This run uses the IHP SG13G2 PDK with a modified .lib file. The gates' delay, capacitance and power values were changed, so the results differ from those of the original IHP SG13G2. The other PDK files (.lef, .gds, wire RC) are unchanged.

`src/rtl/serial_subtractor.sv`:
```
// Bit-serial unsigned subtractor: computes a - b - bin one bit per cycle, LSB first.
// A result takes WIDTH SHIFT cycles followed by a single DONE cycle that pulses done.
module serial_subtractor #(
    parameter int WIDTH = 8
) (
    input  logic             clk,
    input  logic             rst,
    input  logic             start,
    input  logic [WIDTH-1:0] a,
    input  logic [WIDTH-1:0] b,
    input  logic             bin,
    output logic             busy,
    output logic             done,
    output logic [WIDTH-1:0] diff,
    output logic             bout
);

    localparam int CNT_W = $clog2(WIDTH + 1);
    localparam logic [CNT_W-1:0] LAST_BIT = CNT_W'(WIDTH - 1);

    typedef enum logic [1:0] {
        IDLE  = 2'd0,
        SHIFT = 2'd1,
        DONE  = 2'd2
    } state_t;

    state_t           state_q, state_d;
    logic [WIDTH-1:0] a_q, a_d;
    logic [WIDTH-1:0] b_q, b_d;
    logic [WIDTH-1:0] res_q, res_d;
    logic [WIDTH-1:0] diff_q, diff_d;
    logic [CNT_W-1:0] cnt_q, cnt_d;
    logic             br_q, br_d;
    logic             bout_q, bout_d;
    logic             busy_q, busy_d;
    logic             done_q, done_d;

    logic             d_bit;
    logic             br_next;

    always_comb begin
        // NOTE: every signal gets a hold/default value first so no path leaves it unassigned (no latches).
        state_d = state_q;
        a_d     = a_q;
        b_d     = b_q;
        res_d   = res_q;
        diff_d  = diff_q;
        cnt_d   = cnt_q;
        br_d    = br_q;
        bout_d  = bout_q;

        d_bit   = a_q[0] ^ b_q[0] ^ br_q;
        br_next = (~a_q[0] & b_q[0]) | (~(a_q[0] ^ b_q[0]) & br_q);

        case (state_q)
            IDLE, DONE: begin
                if (start) begin
                    a_d     = a;
                    b_d     = b;
                    br_d    = bin;
                    res_d   = '0;
                    cnt_d   = '0;
                    state_d = SHIFT;
                end else begin
                    state_d = IDLE;
                end
            end
            SHIFT: begin
                res_d = {d_bit, res_q[WIDTH-1:1]};
                a_d   = a_q >> 1;
                b_d   = b_q >> 1;
                br_d  = br_next;
                cnt_d = cnt_q + CNT_W'(1);
                // The final bit is folded straight into diff so the result lands on the done edge.
                if (cnt_q == LAST_BIT) begin
                    diff_d  = {d_bit, res_q[WIDTH-1:1]};
                    bout_d  = br_next;
                    state_d = DONE;
                end
            end
            default: state_d = IDLE;
        endcase

        busy_d = (state_d == SHIFT);
        done_d = (state_d == DONE);
    end

    // NOTE: sequential state uses non-blocking assignments so every flop samples pre-edge values.
    always_ff @(posedge clk or posedge rst) begin
        if (rst) begin
            state_q <= IDLE;
            a_q     <= '0;
            b_q     <= '0;
            res_q   <= '0;
            diff_q  <= '0;
            cnt_q   <= '0;
            br_q    <= 1'b0;
            bout_q  <= 1'b0;
            busy_q  <= 1'b0;
            done_q  <= 1'b0;
        end else begin
            state_q <= state_d;
            a_q     <= a_d;
            b_q     <= b_d;
            res_q   <= res_d;
            diff_q  <= diff_d;
            cnt_q   <= cnt_d;
            br_q    <= br_d;
            bout_q  <= bout_d;
            busy_q  <= busy_d;
            done_q  <= done_d;
        end
    end

    assign busy = busy_q;
    assign done = done_q;
    assign diff = diff_q;
    assign bout = bout_q;

endmodule
```
`config.mk`:
```
export PLATFORM = ihp-sg13g2
export DESIGN_NAME = serial_subtractor
export DESIGN_NICKNAME = d
export VERILOG_FILES = /design/src/rtl/serial_subtractor.sv
export SDC_FILE = /design/constraint.sdc
export NUM_CORES = 1
export LEC_CHECK = 0
export BUFFER_PORTS_ARGS = -buffer_cell sg13g2_buf_2
export CORE_ASPECT_RATIO = 1.5
export CORE_MARGIN = 25
export CORE_UTILIZATION = 30
export CTS_CLUSTER_SIZE = 7
export DETAILED_ROUTE_END_ITERATION = 6
export GPL_TIMING_DRIVEN = 0
export LIB_FILES = /design/modified/sg13g2_stdcell_typ_1p20V_25C.lib
export SLEW_MARGIN = 20
export SYNTH_ARGS = -nofsm -noshare
export SYNTH_HDL_FRONTEND = slang
export SYNTH_SLANG_ARGS = --single-unit
export TNS_END_PERCENT = 1
```
`constraint.sdc`:
```
create_clock -name clk -period 1 [get_ports clk]
set_input_delay 0.05 -clock clk [delete_from_list [all_inputs] [get_ports clk]]
set_output_delay 0.05 -clock clk [all_outputs]
set_load 0.1 [all_outputs]
```
`ihp-sg13g2_excerpts/config.mk`:
```
# Some lines of ihp-sg13g2/config.mk
# The design's config.mk overrides what is set with ?=.
export DONT_USE_CELLS += \
sg13g2_lgcp_1 \
sg13g2_sighold \
sg13g2_slgcp_1 \
sg13g2_dfrbp_2
export IO_PLACER_V ?= Metal2
export IO_PLACER_H ?= Metal3
export CORE_MARGIN ?= 17.5
export PLACE_DENSITY ?= 0.65
export MIN_ROUTING_LAYER    ?= Metal2
export MAX_ROUTING_LAYER    ?= Metal5
```
`ihp-sg13g2_excerpts/tech.lef`:
```
# Some lines of ihp-sg13g2/lef/sg13g2_tech.lef
LAYER Metal1
  TYPE ROUTING ;
  DIRECTION HORIZONTAL ;
  PITCH 0.42 ;
  WIDTH 0.16 ;
END Metal1
LAYER Metal2
  TYPE ROUTING ;
  DIRECTION VERTICAL ;
  PITCH 0.48 ;
  WIDTH 0.20 ;
END Metal2
LAYER Metal3
  TYPE ROUTING ;
  DIRECTION HORIZONTAL ;
  PITCH 0.42 ;
  WIDTH 0.20 ;
END Metal3
LAYER Metal4
  TYPE ROUTING ;
  DIRECTION VERTICAL ;
  PITCH 0.48 ;
  WIDTH 0.20 ;
END Metal4
LAYER Metal5
  TYPE ROUTING ;
  DIRECTION HORIZONTAL ;
  PITCH 0.42 ;
  WIDTH 0.20 ;
END Metal5
# Some lines of ihp-sg13g2/lef/sg13g2_stdcell.lef
SITE CoreSite
  CLASS CORE ;
  SIZE 0.48 BY 3.78 ;
END CoreSite
```
`ihp-sg13g2_excerpts/setRC.tcl`:
```
# Some lines of ihp-sg13g2/setRC.tcl
# kohm/um and pF/um, for estimates until the routed wires are extracted.
set_layer_rc -layer Metal2 -resistance 2.53519E-03 -capacitance 1.69121E-04
set_layer_rc -layer Metal3 -resistance 1.54329E-03 -capacitance 1.82832E-04
set_layer_rc -layer Metal4 -resistance 6.31424E-04 -capacitance 1.66454E-04
set_layer_rc -layer Metal5 -resistance 6.84051E-04 -capacitance 8.57431E-05
set_wire_rc -signal -resistance 2.07259E-03 -capacitance 1.73072E-04
set_wire_rc -clock -resistance 2.48603E-03 -capacitance 1.44812E-04
```
`ihp-sg13g2_excerpts/modified/cells.lib`:
```
/* modified .lib: these are not the original PDK's values */
/* An excerpt, not the whole library; the values are the modified ones that the flow read. It holds,
   for a selection of cell families, the type with the most instances after synthesis of run 1. It
   also covers part of the worst setup path after synthesis of run 1. Delay tables are given for
   some arcs of that path, cut to the rows and columns near its slews and loads. Where several
   tables fit an arc's edges, the slowest sets its delay; tables that set no delay on this path are
   left out. Further tables are examples, with their first few index points only. Everything else is
   left out. */
/* /design/modified/sg13g2_stdcell_typ_1p20V_25C.lib (modified) */
library (sg13g2_stdcell_typ_1p20V_25C) {
  delay_model : table_lookup;
  capacitive_load_unit (1,pf);
  leakage_power_unit : "1pW";
  time_unit : "1ns";
  voltage_unit : "1V";
  input_threshold_pct_fall : 50;
  input_threshold_pct_rise : 50;
  nom_voltage : 1.2;
  output_threshold_pct_fall : 50;
  output_threshold_pct_rise : 50;
  slew_lower_threshold_pct_fall : 20;
  slew_lower_threshold_pct_rise : 20;
  slew_upper_threshold_pct_fall : 80;
  slew_upper_threshold_pct_rise : 80;
  power_lut_template (POWER_7x7ds1) {
    variable_1 : input_transition_time;
    variable_2 : total_output_net_capacitance;
  }
  lu_table_template (TIMING_DELAY_7x7ds1) {
    variable_1 : input_net_transition;
    variable_2 : total_output_net_capacitance;
  }
  power_lut_template (passive_POWER_7x1ds1) {
    variable_1 : input_transition_time;
  }
  cell (sg13g2_a22oi_1) {
    area : 10.8486;
    cell_leakage_power : 87.485;
    pin (Y) {
      direction : "output";
      function : "!((A1*A2)+(B1*B2))";
      timing () {
        related_pin : "A1";
        timing_sense : negative_unate;
        timing_type : combinational;
        cell_rise (TIMING_DELAY_7x7ds1) {
          index_1 ("0.0186, 0.0966, 0.174");
          index_2 ("0.001, 0.0234");
          values ( \
            "0.041638, 0.142873", \
            "0.0631616, 0.168519", \
            "0.0759609, 0.189866" \
          );
        }
      }
      internal_power () {
        related_pin : "B2";
        rise_power (POWER_7x7ds1) {
          index_1 ("0.0186, 0.0966");
          index_2 ("0.001, 0.0234, 0.039");
          values ( \
            "0.00222541, 0.00243555, 0.0024254", \
            "0.00199767, 0.00224109, 0.00229305" \
          );
        }
      }
    }
    pin (A1) {
      direction : "input";
      capacitance : 0.00391055;
    }
    pin (A2) {
      direction : "input";
      capacitance : 0.00390057;
    }
    pin (B1) {
      direction : "input";
      capacitance : 0.00382772;
    }
    pin (B2) {
      direction : "input";
      capacitance : 0.00379939;
    }
  }
  cell (sg13g2_buf_2) {
    area : 9.072;
    cell_leakage_power : 76.2489;
    pin (X) {
      direction : "output";
      function : "A";
    }
    pin (A) {
      direction : "input";
      capacitance : 0.003536;
    }
  }
  cell (sg13g2_buf_4) {
    area : 14.5152;
    pin (X) {
      direction : "output";
      function : "A";
      timing () {
        related_pin : "A";
        timing_sense : positive_unate;
        timing_type : combinational;
        cell_fall (TIMING_DELAY_7x7ds1) {
          index_1 ("0.0186, 0.0966, 0.174");
          index_2 ("0.001, 0.0936");
          values ( \
            "0.063069, 0.127912", \
            "0.100844, 0.166706", \
            "0.12577, 0.193739" \
          );
        }
      }
    }
    pin (A) {
      direction : "input";
      capacitance : 0.0049979;
    }
  }
  cell (sg13g2_buf_8) {
    area : 23.5872;
    pin (X) {
      direction : "output";
      function : "A";
      timing () {
        related_pin : "A";
        timing_sense : positive_unate;
        timing_type : combinational;
        cell_rise (TIMING_DELAY_7x7ds1) {
          index_1 ("0.0966, 0.174, 0.3294");
          index_2 ("0.001, 0.1872");
          values ( \
            "0.0946153, 0.169372", \
            "0.119459, 0.196199", \
            "0.155382, 0.23663" \
          );
        }
      }
    }
    pin (A) {
      direction : "input";
      capacitance : 0.0115638;
    }
  }
  cell (sg13g2_dfrbpq_1) {
    area : 48.9888;
    cell_leakage_power : 321.625;
    pin (Q) {
      direction : "output";
      function : "IQ";
      timing () {
        related_pin : "CLK";
        timing_sense : non_unate;
        timing_type : rising_edge;
        cell_rise (TIMING_DELAY_7x7ds1) {
          index_1 ("0.0186, 0.0966");
          index_2 ("0.0648, 0.108, 0.18, 0.3");
          values ( \
            "0.319905, 0.43347, 0.622688, 0.937906", \
            "0.355914, 0.469554, 0.658892, 0.974728" \
          );
        }
      }
    }
    pin (CLK) {
      direction : "input";
      capacitance : 0.00351749;
      internal_power () {
        rise_power (passive_POWER_7x1ds1) {
          index_1 ("0.0186, 0.0966, 0.174");
          values ( \
            "0.0111573, 0.0107671, 0.0107938" \
          );
        }
      }
    }
    pin (D) {
      direction : "input";
      capacitance : 0.00180292;
    }
    pin (RESET_B) {
      direction : "input";
      capacitance : 0.00646006;
    }
    ff (IQ,IQN) {
      clear : "RESET_B'";
      clocked_on : "CLK";
      next_state : "D";
    }
  }
  cell (sg13g2_inv_1) {
    area : 5.4432;
    cell_leakage_power : 27.0914;
    pin (Y) {
      direction : "output";
      function : "!(A)";
      timing () {
        related_pin : "A";
        timing_sense : negative_unate;
        timing_type : combinational;
        cell_rise (TIMING_DELAY_7x7ds1) {
          index_1 ("0.0186, 0.0966, 0.174");
          index_2 ("0.001, 0.0234, 0.039");
          values ( \
            "0.0193308, 0.0798031, 0.120449", \
            "0.0374434, 0.119736, 0.162001", \
            "0.0464917, 0.151368, 0.198563" \
          );
        }
      }
    }
    pin (A) {
      direction : "input";
      capacitance : 0.00301082;
    }
  }
  cell (sg13g2_mux2_1) {
    area : 18.144;
    cell_leakage_power : 182.291;
    pin (X) {
      direction : "output";
      function : "(!S*A0)+(S*A1)";
      timing () {
        related_pin : "S";
        timing_sense : negative_unate;
        timing_type : combinational;
        when : "(A0 * !A1)";
        cell_fall (TIMING_DELAY_7x7ds1) {
          index_1 ("0.0186, 0.0966, 0.174");
          index_2 ("0.001, 0.0234");
          values ( \
            "0.0970249, 0.143279", \
            "0.120394, 0.166598", \
            "0.135286, 0.181407" \
          );
        }
      }
      internal_power () {
        related_pin : "S";
        rise_power (POWER_7x7ds1) {
          index_1 ("0.0186, 0.0966");
          index_2 ("0.001, 0.0234, 0.039");
          values ( \
            "0.00762449, 0.00794419, 0.00796729", \
            "0.00754776, 0.00785125, 0.00790031" \
          );
        }
      }
    }
    pin (A0) {
      direction : "input";
      capacitance : 0.00417083;
    }
    pin (A1) {
      direction : "input";
      capacitance : 0.00432692;
    }
    pin (S) {
      direction : "input";
      capacitance : 0.00757546;
    }
  }
  cell (sg13g2_nand2_1) {
    area : 7.2576;
    cell_leakage_power : 37.373;
    pin (Y) {
      direction : "output";
      function : "!(A*B)";
    }
    pin (A) {
      direction : "input";
      capacitance : 0.00305909;
    }
    pin (B) {
      direction : "input";
      capacitance : 0.00315681;
    }
  }
  cell (sg13g2_nand2b_1) {
    area : 9.072;
    pin (Y) {
      direction : "output";
      function : "!(!A_N*B)";
      timing () {
        related_pin : "B";
        timing_sense : negative_unate;
        timing_type : combinational;
        cell_fall (TIMING_DELAY_7x7ds1) {
          index_1 ("0.3294, 0.6408, 1.263");
          index_2 ("0.001, 0.0234");
          values ( \
            "0.0742659, 0.197318", \
            "0.0939113, 0.260114", \
            "0.121731, 0.353451" \
          );
        }
      }
    }
    pin (A_N) {
      direction : "input";
      capacitance : 0.00237671;
    }
    pin (B) {
      direction : "input";
      capacitance : 0.00320689;
    }
  }
  cell (sg13g2_nor2b_1) {
    area : 9.072;
    cell_leakage_power : 54.7084;
    pin (Y) {
      direction : "output";
      function : "!(A+!B_N)";
    }
    pin (A) {
      direction : "input";
      capacitance : 0.00374205;
    }
    pin (B_N) {
      direction : "input";
      capacitance : 0.00290039;
    }
  }
  cell (sg13g2_nor3_2) {
    area : 16.3296;
    pin (Y) {
      direction : "output";
      function : "!(A+B+C)";
      timing () {
        related_pin : "B";
        timing_sense : negative_unate;
        timing_type : combinational;
        cell_rise (TIMING_DELAY_7x7ds1) {
          index_1 ("0.0186, 0.0966, 0.174");
          index_2 ("0.001, 0.0468");
          values ( \
            "0.0575808, 0.239762", \
            "0.0794268, 0.265654", \
            "0.0923864, 0.288961" \
          );
        }
      }
    }
    pin (A) {
      direction : "input";
      capacitance : 0.0073724;
    }
    pin (B) {
      direction : "input";
      capacitance : 0.0073623;
    }
    pin (C) {
      direction : "input";
      capacitance : 0.00713197;
    }
  }
  cell (sg13g2_o21ai_1) {
    area : 9.072;
    cell_leakage_power : 86.1152;
    pin (Y) {
      direction : "output";
      function : "!((A1+A2)*B1)";
      timing () {
        related_pin : "A1";
        timing_sense : negative_unate;
        timing_type : combinational;
        cell_rise (TIMING_DELAY_7x7ds1) {
          index_1 ("0.0186, 0.0966, 0.174");
          index_2 ("0.001, 0.0234");
          values ( \
            "0.0668415, 0.223627", \
            "0.0953483, 0.256032", \
            "0.113884, 0.283765" \
          );
        }
      }
    }
    pin (A1) {
      direction : "input";
      capacitance : 0.00498989;
    }
    pin (A2) {
      direction : "input";
      capacitance : 0.00494409;
    }
    pin (B1) {
      direction : "input";
      capacitance : 0.00475025;
    }
  }
  cell (sg13g2_xnor2_1) {
    area : 14.5152;
    cell_leakage_power : 103.227;
    pin (Y) {
      direction : "output";
      function : "!(A^B)";
      timing () {
        related_pin : "A";
        timing_sense : non_unate;
        timing_type : combinational;
        cell_rise (TIMING_DELAY_7x7ds1) {
          index_1 ("0.0186, 0.0966, 0.174");
          index_2 ("0.001, 0.0234, 0.039");
          values ( \
            "0.0407971, 0.139811, 0.20726", \
            "0.0614534, 0.163937, 0.231659", \
            "0.0742854, 0.184775, 0.253082" \
          );
        }
      }
    }
    pin (A) {
      direction : "input";
      capacitance : 0.00562179;
    }
    pin (B) {
      direction : "input";
      capacitance : 0.00508831;
    }
  }
}
```
The following results are with the modified .lib, not the original.
# Cells and area after synthesis of run 1, for the excerpt's cell types
# synth_cell_usage
lib_cell	n	total_area_um2
dfrbpq_1	39	1910.6
mux2_1	31	562.5
inv_1	10	54.4
a22oi_1	9	97.6
o21ai_1	8	72.6
nand2_1	7	50.8
nor2b_1	5	45.4
buf_2	4	36.3
nand2b_1	4	36.3
buf_4	2	29.0
xnor2_1	2	29.0
buf_8	1	23.6
nor3_2	1	16.3
types not in the excerpt (6)	13	128.8
total	136	3093.2

# Slew, load and delay along the worst setup path after synthesis of run 1
# No wires, ideal clock.
# synth_path_start
kind	reg-to-reg
launch_clk_at_ns	0.0000
# synth_path_arcs
lib_cell	arc	edges	input_transition_ns	fanout	output_load_pF	cell_delay_ns	out_arrival_ns
dfrbpq_1	CLK to Q	rise to rise	0.0000	4	0.1143	0.4414	0.4414
nand2b_1	B to Y	rise to fall	0.4442	1	0.0048	0.1050	0.5464
buf_4	A to X	fall to fall	0.0723	6	0.0344	0.1127	0.6590
nor3_2	B to Y	fall to rise	0.0425	2	0.0194	0.1380	0.7970
buf_8	A to X	rise to rise	0.1484	10	0.0654	0.1375	0.9346
mux2_1	S to X	rise to fall	0.0508	1	0.0018	0.1084	1.0429
# synth_path_end
arrival_time_ns	1.0429
required_ns	0.8846
setup_slack_ns	-0.1583

The following results are with the modified .lib, not the original.
==> results of run 1 <==
## layout make-up
type                       count  area, sq um  area share, %
multi-input combinational     80         1040           27.8
buffer                         7         88.9           2.37
clock buffer                  10          140           3.72
timing repair buffer          50          475           12.7
inverter                      10         54.4           1.45
clock inverter                 6         32.7          0.870
sequential                    39         1920           51.1
## worst reg2reg max path: cells and delay by family (launching register included)
| kind | cells | stage delay [ns] |
|---|---|---|
| multiplexers | 2 | 0.21 |
| buffers and inverters | 2 | 0.31 |
| AND/OR/NAND/NOR | 1 | 0.13 |
| flip-flops | 1 | 0.20 |
## flip-flops by register name (all words and copies together), names as in the netlist
signal / flops
cnt_q: 4
busy: 1
bout: 1
res_q: 7
b_q: 8
a_q: 8
diff: 8
br_q: 1
done: 1
## cells by family (layout without fill, tap and decap cells)
family	Yosys count	count (layout)	share of synthesized area (%)
XOR/XNOR	3	3	1.41
buffers and inverters	17	83	4.63
AND/OR/NAND/NOR	24	24	6.92
multiplexers	31	31	18.2
flip-flops	39	39	61.8
AO/OA/AOI/OAI	22	22	7.09
## per-stage QoR
| stage | TNS (ns) | std cells |
|---|---|---|
| global placement | -14.05 | 166 |
| CTS | -0.00205 | 198 |
| floorplan | -2.07 | 136 |
| global route | 0 | 202 |
| finish | 0 | 202 |
| detailed placement | -2.29 | 179 |
## layer usage
metal   up-vias  track usage [%]
Metal1      629                -
Metal2      501             9.43
Metal3        2             4.92
Metal4        0                0
Metal5        -                0
## worst min-delay path by stage
stage | startpoint | end | slack [ns]
final | a[6] | a_q[6] | 0.01
after global routing | bin | br_q | -0.00003
after CTS | bin | br_q | 0.005
after detailed placement | a[7] | a_q[7] | 0.23
after global placement | b[7] | b_q[7] | 0.23
after floorplan | a[7] | a_q[7] | 0.16
## cells in the final DEF (no fill, tap or decap), drive strengths merged
master,count
buf,64
nand3,2
mux2,31
nor2b,7
a21o,1
nand2,7
xor2,1
nor3,1
nor2,3
inv,16
dfrbpq,39
xnor2,2
dlygate4sd3,3
o21ai,8
a21oi,4
a22oi,9
nand2b,4
## repair_timing
item                       CTS  global route
pin swaps                    1             1
hold endpoints to repair     2             1
setup buffers                1             3
setup endpoints to repair   26            28
hold buffers                 2             1
resized for setup            7             5
## power by group
| part | switching, mW | total [mW] | internal (mW) |
|---|---|---|---|
| sequential | 0.303 | 3.33 | 3.03 |
| combinational | 1.36 | 2.02 | 0.662 |
| clock | 0.420 | 0.637 | 0.216 |
==> out/metrics.yaml, run 1 <==
sta:
  drv_fanout: 0
  finalCritPeriodShare_pct: 93.7
  min_period_ns: 0.937
  skew_ns: 0.00574
  layout_setup_ws_ns: 0.0633
  drv_slew: 0
  tightestPinTransition_ns: 0.286
  max_freq_mhz: 1070
  rsz0062_at_grt: "no"
  setup_viol: 0
  maxSlewHeadroom_pct: 88.6
  timing.hold.ws_ns: 0.0115
  hold_viol: 0
power:
  p_leak_nw: 280
  power-per-cell-area_nw_per_um2: 1600
  ir_drop_mv: 7.95
  power_mw: 5.98
worst_setup_path:
  r2r_setup_slack_ns: 0.06
  path_depth: 5
  reg2reg_depth: 5
  crit_chain: "nor2b_2 -> buf_4 -> buf_4 -> mux2_1 -> mux2_1"
  rr_startpoint: "busy"
  cp_slowest_cell: "dfrbpq_2"
  critPathLaunch: "busy"
  crit_type: "reg -> reg"
  max_stage_delay_ns: 0.20
  critPathCaptureType: "flop"
  crit_path_end: "a_q[3]"
  crit_fanout: 8
  path_buf_inv: 2
  worstPathArrival_ns: 1.08
  crit_path_start_kind: "flop"
  reg2reg_to: "a_q[3]"
  critPathTopFamily: "buffers and inverters"
  required_ns: 1.14
yosys:
  synth_seq_cells: 39
  yosys.area.top_type: "dfrbpq_1"
  yosys_warnings: 1
  synth_area_per_cell_sq_um: 22.7
  synth_seq_area_share_pct: 61.8
  netlist_instances: 136
  synthTopCellsByCount: "39 x dfrbpq_1, 31 x mux2_1, 10 x inv_1"
  synth_flop_cell: "dfrbpq_1"
  syn_area_sq_um: 3090
  synth_most_common_cell: "dfrbpq_1"
  yosysTopAreaCellShare_pct: 61.8
  yosys-top-cells-area: "dfrbpq_1 62%, mux2_1 18%, a22oi_1 3.2%, o21ai_1 2.3%, inv_1 1.8%"
  synth_nets: 156
  yosysUniqueCellTypes: 19
job:
  max-cap-violations: 0
clocking:
  clockBufferDepth: 2
  ctsRootBufferMaster: "buf_4"
  clk_pin_slew_ns: 0.05
  clock-sinks: 39
  h-tree-depth: 3
  cts_tree: "done"
  cts_buffers: 9
  clk_latency_ns: 0.24
final_layout:
  final_area_sq_um: 3750
  drive_gt1_share_pct: 30.2
  area_growth_pct: 21.3
  fill_cells: 640
  final_core_util_pct: 37.8
  antenna_cells: 0
  final_net_count: 217
placed_design:
  portBuffers: 30
  pre_cts_ws_ns: -0.182
  dp_hpwl_um: 4270
  dpl-instance-area_sq_um: 3460
  gp_congestion: 0.471
global_routing:
  first_global_vias: 1297
  antenna_found_initial: 0
  gr-total-overflow: 0
  grt_pass1_wl_um: 8630
  grt_use_total_pct: 3.46
  grt_max_degree: 9
floorplan:
  die_h_um: 174
  io_pins: 31
  row_count: 32
  core-area_sq_um: 9930
  tap_cells: 0
  die-area_sq_um: 23200
  start_util_pct: 31.2
  die_w_um: 133
routing:
  drt_wl_total_um: 5430
  drc_errors: 0
  postRouteAntennaNets: 0
  avgViaCountPerCell: 5.60
  routed.top_layer: "Metal4"
  wl_metal4_um: 20
  wl_per_cell_um: 26.9
  drt_iter0_markers: 28
  vias: 1132
  dr.pass1.iters: 3
  metal3WireLength_um: 2080
  wl_metal2_um: 3330
outcome:
  status: "completed"
worst_hold_path:
  min_path_cells: 3
  min_path_type: "in -> reg"
No activity file was read; power rests on OpenSTA's default activity.
==> run 2: changes to the inputs <==
- RECOVER_POWER: not set -> 50
- SETUP_SLACK_MARGIN: not set -> 0.2
The following results are with the modified .lib, not the original.
==> run 2 against run 1 <==
  * Sequential power about the same
  * Clock power is 2% higher
  * Worst setup slack worse by 0.012 ns
  * Clock skew barely moved
  * Via count grew 10%
  * Utilization increased by 1.9 points
  * Final cell count rose by 7.9%
  * First-iteration DRC count grew to 3.3 times the previous value
  * Non-clock buffer count up 17
  * Hold slack improved by 0.015 ns
  * Critical path type unchanged
  * Largest power group unchanged
  * Highest routed layer unchanged
==> out/metrics.yaml, run 2 (synthesis gave the netlist of run 1 again) <==
outcome:
  status: "completed"
routing:
  drt_iter0_markers: 92
  dr.pass1.iters: 4
  postRouteAntennaNets: 0
  drc_errors: 0
  wl_metal2_um: 3590
  drt_wl_total_um: 5960
  wl_per_cell_um: 27.3
  avgViaCountPerCell: 5.72
  vias: 1247
  wl_metal4_um: 120
  metal3WireLength_um: 2250
worst_setup_path:
  worstPathArrival_ns: 1.09
  crit_type: "reg -> reg"
  critPathTopFamily: "buffers and inverters"
  path_common_cell: "buf_1"
  required_ns: 1.15
  critPathCaptureType: "flop"
  crit_chain: "nand2b_2 -> buf_8 -> nor3_2 -> buf_1 -> buf_1 -> buf_2 -> mux2_1"
  crit_path_start_kind: "flop"
  path_buf_inv: 4
  cp_slowest_cell: "dfrbpq_2"
  crit_fanout: 4
  max_stage_delay_ns: 0.18
final_layout:
  antenna_cells: 0
  fill_cells: 629
  final_common_cell: "dfrbpq_1"
  layout_common_cells: "35 x dfrbpq_1, 34 x buf_2, 31 x mux2_1"
  final_net_count: 234
  drive_gt1_share_pct: 27.1
  final_area_sq_um: 3940
  final_core_util_pct: 39.7
  multi_input_area_sq_um: 1050
  area_growth_pct: 27.5
  ff_latch_area_sq_um: 1920
  fin_cells: 218
floorplan:
  die-area_sq_um: 23200
  core-area_sq_um: 9930
  io_pins: 31
  tap_cells: 0
  row_count: 32
  die_w_um: 133
  start_util_pct: 31.2
  die_h_um: 174
power:
  p_leak_nw: 272
  power_mw: 6.11
  ir_drop_mv: 5.27
  power-per-cell-area_nw_per_um2: 1550
sta:
  drv_fanout: 0
  layout_setup_ws_ns: 0.0516
  setup_viol: 0
  timing.hold.ws_ns: 0.0261
  skew_ns: 0.00556
  rsz0062_at_grt: "yes"
  hold_viol: 0
  max_freq_mhz: 1050
  tightestPinTransition_ns: 0.425
  finalCritPeriodShare_pct: 94.8
  drv_slew: 0
  min_period_ns: 0.948
  maxSlewHeadroom_pct: 83.0
  fin_setup_tns_ns: 0
worst_hold_path:
  min_path_type: "in -> reg"
clocking:
  clk_latency_ns: 0.25
  cts_tree: "done"
  clock-sinks: 39
  clk_pin_slew_ns: 0.05
  h-tree-depth: 3
  ctsRootBufferMaster: "buf_4"
  cts_buffers: 9
  clockBufferDepth: 2
placed_design:
  pre_cts_ws_ns: -0.169
  gp_congestion: 0.471
  dp_hpwl_um: 4270
  dp_cells: 178
  dpl-instance-area_sq_um: 3460
  portBuffers: 30
global_routing:
  gr-total-overflow: 0
  antenna_found_initial: 0
  grt_use_total_pct: 3.67
  grt_max_degree: 9
  grt_pass1_wl_um: 8860
  first_global_vias: 1276
job:
  max-cap-violations: 0
-- run 2: worst paths after layout --
| check | start | to | slack [ns] | cells past startpoint |
|---|---|---|---|---|
| max reg2reg | done | diff[6] | 0.05 | 7 |
| max in group asynchronous | rst | bout | 0.38 | 4 |
| min in group asynchronous | rst | b_q[3] | 0.24 | 3 |
| min | a[2] | a_q[2] | 0.03 | 3 |
| max | done | diff[6] | 0.05 | 7 |
| min reg2reg | bout | bout | 0.28 | 1 |
-- run 2: layout make-up --
type                    count  share of cell area [%]
plain buffers               7                    2.48
clock buffers              10                    3.54
clock inverters             5                   0.690
inverters                  10                    1.38
multi-input cells          80                    26.6
flip-flops and latches     39                    48.6
repair buffers             67                    16.7
-- run 2: repair_timing --
action,4_1_cts,5_1_grt
setup buffers,7,10
gates cloned,0,0
resized for setup,11,7
pin swaps,2,2
hold buffers,5,3
setup endpoints to repair,36,38
hold endpoints to repair,5,3
-- run 2: worst min-delay path, delay by kind of cell --
kind,cells,cell delay (ns)
buf+inv,1,0.05
mux,2,0.12
-- run 2: routing by layer --
layer   global-route usage, %  part of all wire (%)  vias up
Metal5                      0                     0        -
Metal4                      0                   2.0        0
Metal3                   4.72                    38       22
Metal2                   10.6                    60      562
Metal1                      -                     -      663
-- run 2: report_power, final --
part / switching, mW / total (mW) / internal (mW)
Sequential: 0.301 / 3.33 / 3.02
Combinational: 1.43 / 2.14 / 0.707
Clock: 0.435 / 0.650 / 0.214
Total: 2.16 / 6.11 / 3.95
==> run 3: changes to the inputs <==
==> constraint.sdc (replaced) <==
create_clock -name clk -period 1.2 [get_ports clk]
set_input_delay 0.06 -clock clk [delete_from_list [all_inputs] [get_ports clk]]
set_output_delay 0.06 -clock clk [all_outputs]
set_load 0.05 [all_outputs]
The following results are with the modified .lib, not the original.
==> run 3 against run 2 <==
  * Flip-flop and latch count is the same
  * Register-to-register slack gained 0.17 ns
  * Clock power shrank 20%
  * Via count shrank 5.4%
  * Non-clock buffer count shrank 19
  * Hold slack lost 0.0054 ns
  * Wire length shrank 3.1%
==> out/metrics.yaml, run 3 (synthesis gave the netlist of run 1 again) <==
outcome:
  status: "completed"
final_layout:
  final_net_count: 215
  layout_common_cells: "37 x dfrbpq_1, 31 x mux2_1, 27 x buf_2"
  area_growth_pct: 18.9
  final_common_cell: "dfrbpq_1"
  drive_gt1_share_pct: 24.7
  final_core_util_pct: 37.0
  antenna_cells: 0
  fin_cells: 194
clocking:
  cts_buffers: 9
  clock-sinks: 39
  h-tree-depth: 3
  clk_latency_ns: 0.24
  clockBufferDepth: 2
  clk_pin_slew_ns: 0.05
  cts_tree: "done"
  ctsRootBufferMaster: "buf_4"
sta:
  max_freq_mhz: 1020
  hold_viol: 0
  drv_fanout: 0
  tightestPinTransition_ns: 0.282
  min_period_ns: 0.983
  skew_ns: 0.00101
  finalCritPeriodShare_pct: 81.9
  rsz0062_at_grt: "yes"
  setup_viol: 0
  drv_slew: 0
  fin_setup_tns_ns: 0
  maxSlewHeadroom_pct: 88.7
  layout_setup_ws_ns: 0.217
worst_setup_path:
  crit_path_start_kind: "flop"
  worstPathArrival_ns: 1.12
  r2r_setup_slack_ns: 0.22
  crit_type: "reg -> reg"
  rr_startpoint: "cnt_q[1]"
  reg2reg_depth: 5
  crit_fanout: 8
  critPathCaptureType: "flop"
  reg2reg_to: "bout"
  required_ns: 1.34
power:
  p_leak_nw: 282
  ir_drop_mv: 6.67
  power-per-cell-area_nw_per_um2: 1280
job:
  max-cap-violations: 0
placed_design:
  gp_congestion: 0.466
  portBuffers: 30
  dp_hpwl_um: 4450
  pre_cts_ws_ns: 0.00152
  dp_cells: 179
routing:
  dr.pass1.iters: 4
  vias: 1180
  drc_errors: 0
  avgViaCountPerCell: 6.08
  drt_wl_total_um: 5770
  wl_per_cell_um: 29.8
  drt_iter0_markers: 46
  postRouteAntennaNets: 0
global_routing:
  antenna_found_initial: 0
  grt_pass1_wl_um: 9110
  grt_max_degree: 9
  grt_use_total_pct: 3.75
  first_global_vias: 1329
  gr-total-overflow: 0
floorplan:
  start_util_pct: 31.2
  tap_cells: 0
  die_w_um: 133
  die-area_sq_um: 23200
  row_count: 32
  die_h_um: 174
  core-area_sq_um: 9930
  io_pins: 31
worst_hold_path:
  hold_path.startpoint: "a[4]"
  holdPathEnd: "a_q[4]"
  min_path_cells: 3
  min_path_type: "in -> reg"
## run 3: cell count changes in the layout (fill, tap and decap cells not counted), sizes merged
| cell | change |
|---|---|
| buf | -13 |
| dlygate4sd3 | -6 |
| inv | -5 |
## run 3: how the worst max path moves through the flow
stage	from	to	slack, ns	cells after the start
4_1_cts	busy	diff[3]	0.15	6
2_1_floorplan	busy	bout	0.20	5
5_1_grt	busy	b_q[6]	0.17	5
6_report	cnt_q[1]	bout	0.22	5
3_3_place_gp	busy	res_q[6]	0.28	5
3_5_place_dp	busy	diff[4]	0.002	6
## run 3: power by group
group	switching (mW)	total (mW)	internal [mW]
combinational	0.873	1.41	0.533
clock	0.349	0.518	0.169
sequential	0.249	2.77	2.52
total	1.47	4.69	3.22
## run 3: stage by stage
stage | hold WS, ns | power [mW] | cell area (sq um)
6_report | 0.0207 | 4.69 | 3680
5_1_grt | 0.0111 | 4.96 | 3680
4_1_cts | 0.00924 | 4.72 | 3660
3_5_place_dp | 0.239 | 4.19 | 3460
3_3_place_gp | 0.237 | 4.11 | 3370
2_1_floorplan | 0.166 | 3.81 | 3100
## run 3: critical path, stage by stage (launching register included)
cell      delay [ns]
dfrbpq_1        0.22
nand3_1         0.15
nor3_2          0.17
buf_8           0.13
buf_8           0.09
mux2_1          0.11
## run 3: cell type report
type | count | area (sq um)
clock buffers | 10 | 140
inverters | 10 | 54.4
flip-flops and latches | 39 | 1910
repair buffers | 48 | 437
plain buffers | 7 | 88.9
multi-input cells | 80 | 1040
fillers | 643 | 6250
## run 3: layer usage
layer	vias up	global-route usage [%]	routed length, um
Metal5	-	0	0
Metal3	26	4.78	2130
Metal4	0	0	232
Metal2	531	10.9	3410
Metal1	623	-	-
## run 3: what timing repair did
item	4_1_cts	5_1_grt
cloned	0	0
endpoints found under the hold margin	2	0
setup buffers	2	1
pin swaps	0	2
gates resized for setup	5	8
hold buffers	2	0
endpoints found under the setup margin	30	30
